===== src/rtl/hex_view_sched.sv =====
// Round-robin seven-segment debug view: time-shares the four hex digits between
// NUM_SRC 16-bit sources with a dwell timer, manual advance and freeze.
module hex_view_sched #(
  parameter int NUM_SRC = 4,
  parameter int DWELL   = 50_000_000,
  parameter int IDXW    = $clog2(NUM_SRC)
) (
  input  logic                    clk,
  input  logic                    rst,
  input  logic [NUM_SRC*16-1:0]   src_data,
  input  logic [NUM_SRC-1:0]      src_valid,
  input  logic                    adv,
  input  logic                    freeze,
  output logic [6:0]              hex0,
  output logic [6:0]              hex1,
  output logic [6:0]              hex2,
  output logic [6:0]              hex3,
  output logic [IDXW-1:0]         sel_idx,
  output logic                    disp_valid
);

  localparam int CNTW = $clog2(DWELL);
  localparam logic [CNTW-1:0] CNT_LAST = CNTW'(DWELL - 1);

  typedef enum logic [1:0] {IDLE, LOAD, SHOW} state_t;

  state_t            state, next_state;
  logic [15:0]       snapshot;
  logic [15:0]       cur_data;
  logic [CNTW-1:0]   cnt;
  logic              adv_q;
  logic              adv_rise;
  logic              any_valid;
  logic [IDXW-1:0]   pick_idx;
  logic              take_pick;
  logic              load_snap;
  logic              cnt_inc;

  function automatic logic [6:0] seg7(input logic [3:0] nib);
    case (nib)
      4'h0: seg7 = 7'b1000000;
      4'h1: seg7 = 7'b1111001;
      4'h2: seg7 = 7'b0100100;
      4'h3: seg7 = 7'b0110000;
      4'h4: seg7 = 7'b0011001;
      4'h5: seg7 = 7'b0010010;
      4'h6: seg7 = 7'b0000010;
      4'h7: seg7 = 7'b1111000;
      4'h8: seg7 = 7'b0000000;
      4'h9: seg7 = 7'b0010000;
      4'hA: seg7 = 7'b0001000;
      4'hB: seg7 = 7'b0000011;
      4'hC: seg7 = 7'b0100111;
      4'hD: seg7 = 7'b0100001;
      4'hE: seg7 = 7'b0000110;
      default: seg7 = 7'b0001110;
    endcase
  endfunction

  assign any_valid = |src_valid;
  assign adv_rise  = adv & ~adv_q;

  // Search begins one past the current index, so a lone valid source reselects itself.
  always_comb begin
    int idx;
    logic found;
    pick_idx = sel_idx;
    found    = 1'b0;
    idx      = 0;
    for (int k = 1; k <= NUM_SRC; k++) begin
      idx = int'(sel_idx) + k;
      if (idx >= NUM_SRC) idx = idx - NUM_SRC;
      if (!found && src_valid[idx]) begin
        pick_idx = IDXW'(idx);
        found    = 1'b1;
      end
    end
  end

  always_comb begin
    cur_data = '0;
    for (int i = 0; i < NUM_SRC; i++) begin
      if (IDXW'(i) == sel_idx) cur_data = src_data[16*i +: 16];
    end
  end

  always_ff @(posedge clk or negedge rst) begin
    if (!rst) state <= IDLE;
    else      state <= next_state;
  end

  always_comb begin
    next_state = state;
    take_pick  = 1'b0;
    load_snap  = 1'b0;
    cnt_inc    = 1'b0;
    case (state)
      IDLE: begin
        if (any_valid) begin
          next_state = LOAD;
          take_pick  = 1'b1;
        end
      end
      LOAD: begin
        if (!src_valid[sel_idx]) begin
          next_state = IDLE;
        end else begin
          next_state = SHOW;
          load_snap  = 1'b1;
        end
      end
      SHOW: begin
        // Expiry and a manual edge in the same cycle collapse into one advance.
        if (!any_valid) begin
          next_state = IDLE;
        end else if (!src_valid[sel_idx] || adv_rise || (!freeze && cnt == CNT_LAST)) begin
          next_state = LOAD;
          take_pick  = 1'b1;
        end else if (!freeze) begin
          cnt_inc = 1'b1;
        end
      end
      default: next_state = IDLE;
    endcase
  end

  always_ff @(posedge clk or negedge rst) begin
    if (!rst) begin
      sel_idx    <= '0;
      snapshot   <= '0;
      cnt        <= '0;
      adv_q      <= 1'b0;
      disp_valid <= 1'b0;
    end else begin
      adv_q <= adv;
      if (take_pick) sel_idx <= pick_idx;
      if (load_snap) begin
        snapshot <= cur_data;
        cnt      <= '0;
      end else if (cnt_inc) begin
        cnt <= cnt + CNTW'(1);
      end
      // Stays high across a source switch; only entry from IDLE waits for the snapshot.
      disp_valid <= (next_state == SHOW) || (state == SHOW && next_state == LOAD);
    end
  end

  always_comb begin
    hex0 = 7'h7f;
    hex1 = 7'h7f;
    hex2 = 7'h7f;
    hex3 = 7'h7f;
    if (disp_valid) begin
      hex0 = seg7(snapshot[3:0]);
      hex1 = seg7(snapshot[7:4]);
      hex2 = seg7(snapshot[11:8]);
      hex3 = seg7(snapshot[15:12]);
    end
  end

endmodule


===== config.mk =====
export PLATFORM = ihp-sg13g2
export DESIGN_NAME = hex_view_sched
export DESIGN_NICKNAME = d
export VERILOG_FILES = /design/src/rtl/hex_view_sched.sv
export SDC_FILE = /design/constraint.sdc
export NUM_CORES = 1
export LEC_CHECK = 0
export BUFFER_PORTS_ARGS = -buffer_cell sg13g2_buf_4
export CAP_MARGIN = 0
export CORE_MARGIN = 24
export CORE_UTILIZATION = 51
export CTS_CLUSTER_SIZE = 6
export DETAILED_ROUTE_END_ITERATION = 10
export HOLD_SLACK_MARGIN = 0.12
export PLACE_DENSITY = 0.84
export SYNTH_ARGS = -nofsm -noshare
export SYNTH_HDL_FRONTEND = slang
export SYNTH_SLANG_ARGS = --single-unit

===== constraint.sdc =====
create_clock -name clk -period 1.3 [get_ports clk]
set_input_delay 0.195 -clock clk [delete_from_list [all_inputs] [get_ports clk]]
set_output_delay 0.195 -clock clk [all_outputs]
set_load 0.01 [all_outputs]

==> results.json <==
{
  "drv_slew": 0,
  "rows": 30,
  "drv_fanout": 0,
  "grt_overflow": 0,
  "syn_area_mm2": 0.00692,
  "synth.area.mux_share": 0.181,
  "syn_area_per_cell_um2": 14.7,
  "boundaryPins": 103,
  "worst_hold_slack_ns": 0.183,
  "grt_pass1_vias": 3789,
  "p_leak_uw": 0.324,
  "viasPerCell": 6.09,
  "first_iter_violations": 335,
  "clkTransAtPathRegs_ns": 0.05,
  "synth_seq_area_share": 0.340,
  "die_h_um": 164,
  "failed_checks": "setup timing",
  "synth_comb_area_leader": "simple AND/OR/NAND/NOR gates",
  "core_area_mm2": 0.0132,
  "insertion_delay_ns": 0.24,
  "clockBufferDepth": 2,
  "synth.distinct_cells": 29,
  "tightest_slew_ns": 0.225,
  "layout_min_cycle_time_ns": 1.32,
  "die_w_um": 164,
  "crit_type": "register to register",
  "setup_viol": 4,
  "hold_path.class": "input port to async pin",
  "max_slew_margin": 0.910,
  "synth_compound_area_frac": 0.110,
  "num_vias": 3886,
  "ys_dominant_reg_cell": "dfrbpq_1",
  "tritoncts": "built",
  "initial_utilization": 0.525,
  "num_tap_cells": 0,
  "netlist_instances": 470,
  "crit_fanout": 5,
  "synth-xor-area-share": 0.00839,
  "synth_largest_area_cell": "dfrbpq_1",
  "setup_ws_ns": -0.0217,
  "syn_nets": 542,
  "pre_cts_slack_ns": -0.0369,
  "port_buffers": 102,
  "fin_util": 0.693,
  "ant_nets": 0,
  "ir_worst_vdd_mv": 7.94,
  "final_area_mm2": 0.00913,
  "ys_top_cells_by_count": "49 x o21ai_1, 48 x dfrbpq_1, 42 x nand2_1, 39 x nor2_1, 38 x buf_1",
  "drc": 0,
  "max-cap-violations": 0,
  "clock-root-buffer": "buf_4",
  "gp_congestion": 0.561,
  "grt.total_usage": 0.0796,
  "yosys.area_share.simple": 0.280,
  "diodes": 0,
  "min_period_over_period": 1.02,
  "area_growth_pct": 32.0,
  "fin_worst_skew_ns": 0.00758,
  "timing.fmax_mhz": 757,
  "wl_per_cell_um": 25.5,
  "critPathRequiredTime_ns": 1.42,
  "worst-endpoint-arrival_ns": 1.44,
  "endpoint_kind": "register",
  "placed_area_mm2": 0.00871,
  "yosysWarnings": 1,
  "grt_pass1_wl_um": 24700,
  "rsz0062_at_grt": "true",
  "fp.dieArea_mm2": 0.0271,
  "cts_buffers": 9,
  "synth_top_area_frac": 0.340,
  "startpoint_type": "register",
  "dr.pass1.iters": 4,
  "place_hpwl_um": 13100,
  "hold_viol_final": 0,
  "yosysMostFrequentCell": "o21ai_1",
  "grt_max_degree": 9,
  "synth_seq_cells": 48,
  "outcome": "finished with violations",
  "wl_um": 16300,
  "drive_above_1_share": 0.270,
  "nets": 705,
  "ys_top_cells_by_area": "dfrbpq_1 34%, mux4_1 10%, mux2_1 7.6%, o21ai_1 6.4%, nand2_1 4.4%",
  "power.density_mw_per_mm2": 813,
  "antenna_found_initial": 0,
  "h-tree-depth": 3,
  "cts.sinks": 48
}
==> cell families after synthesis <==
| family | count (synthesis) |
|---|---|
| simple gates | 216 |
| compound gates | 80 |
| buf+inv | 74 |
| mux | 48 |
| flops | 48 |
| xor+xnor | 4 |
==> state kept, by name, summed over array words and instances (netlist names) <==
register and count:
sel_idx 2, snapshot 16, disp_valid 1, state 2, adv_q 1, cnt 26
==> timing repair <==
item,CTS,global route
pin swaps,1,16
endpoints found under the hold margin,1,0
setup buffers,0,12
hold buffers,1,0
gates resized for setup,6,35
endpoints found under the setup margin,12,56
==> per-stage QoR <==
stage / cells / power (µW) / TNS [ns]
2_1_floorplan: 470 / 5330 / -0.521
3_3_place_gp: 609 / 6510 / 0
3_5_place_dp: 609 / 6630 / -0.127
4_1_cts: 626 / 7330 / -0.0104
5_1_grt: 638 / 7900 / -1.25
6_report: 638 / 7420 / -0.0718
==> area by class of cell <==
class / count / area (µm²)
clock buffers: 16 / 181
fillers: 609 / 4040
inverters: 25 / 136
multi-input cells: 348 / 4090
flip-flops and latches: 48 / 2370
repair buffers: 201 / 2350
==> cell usage in the layout, fill, tap and decap left out, types with 22 or more instances in the layout <==
| cell | count |
|---|---|
| buf_1 | 70 |
| mux2_1 | 29 |
| a21oi_1 | 23 |
| nor2_1 | 37 |
| nand3_1 | 27 |
| buf_2 | 26 |
| o21ai_1 | 49 |
| nand2_1 | 42 |
| dfrbpq_1 | 36 |
| inv_1 | 25 |
| and2_1 | 22 |
| buf_4 | 117 |
==> final timing paths <==
path                                          from                       to  slack, ns  cells after the start
setup / recovery            sel_idx[0]$_DFFE_PN0P_      cnt[23]$_DFFE_PN0P_      -0.02                      6
hold / removal                                 rst       cnt[3]$_DFFE_PN0P_       0.18                      1
setup reg to reg            sel_idx[0]$_DFFE_PN0P_      cnt[23]$_DFFE_PN0P_      -0.02                      6
hold reg to reg            snapshot[3]$_DFFE_PN0P_  snapshot[3]$_DFFE_PN0P_       0.36                      1
max in group asynchronous                      rst      cnt[25]$_DFFE_PN0P_       0.73                      3
min in group clk                       src_data[8]  snapshot[8]$_DFFE_PN0P_       0.30                      4
==> per-layer routing <==
| metal | routed length, µm | global-route usage |
|---|---|---|
| Metal2 | 9280 | 0.219 |
| Metal3 | 6640 | 0.112 |
| Metal4 | 325 | 0 |
| Metal5 | 9 | 0 |
==> where the power goes <==
part,switching (µW),internal [µW]
combinational,1790,2180
clock,338,315
sequential,290,2510
==> worst max-delay path, cell delays in order (launching register included) <==
cell and delay (ns):
dfrbpq_2 0.20, mux4_1 0.24, nand4_1 0.14, buf_1 0.13
or4_1 0.26, or3_1 0.16, a21oi_1 0.07
Note: power is estimated with default switching activity, not from simulation.
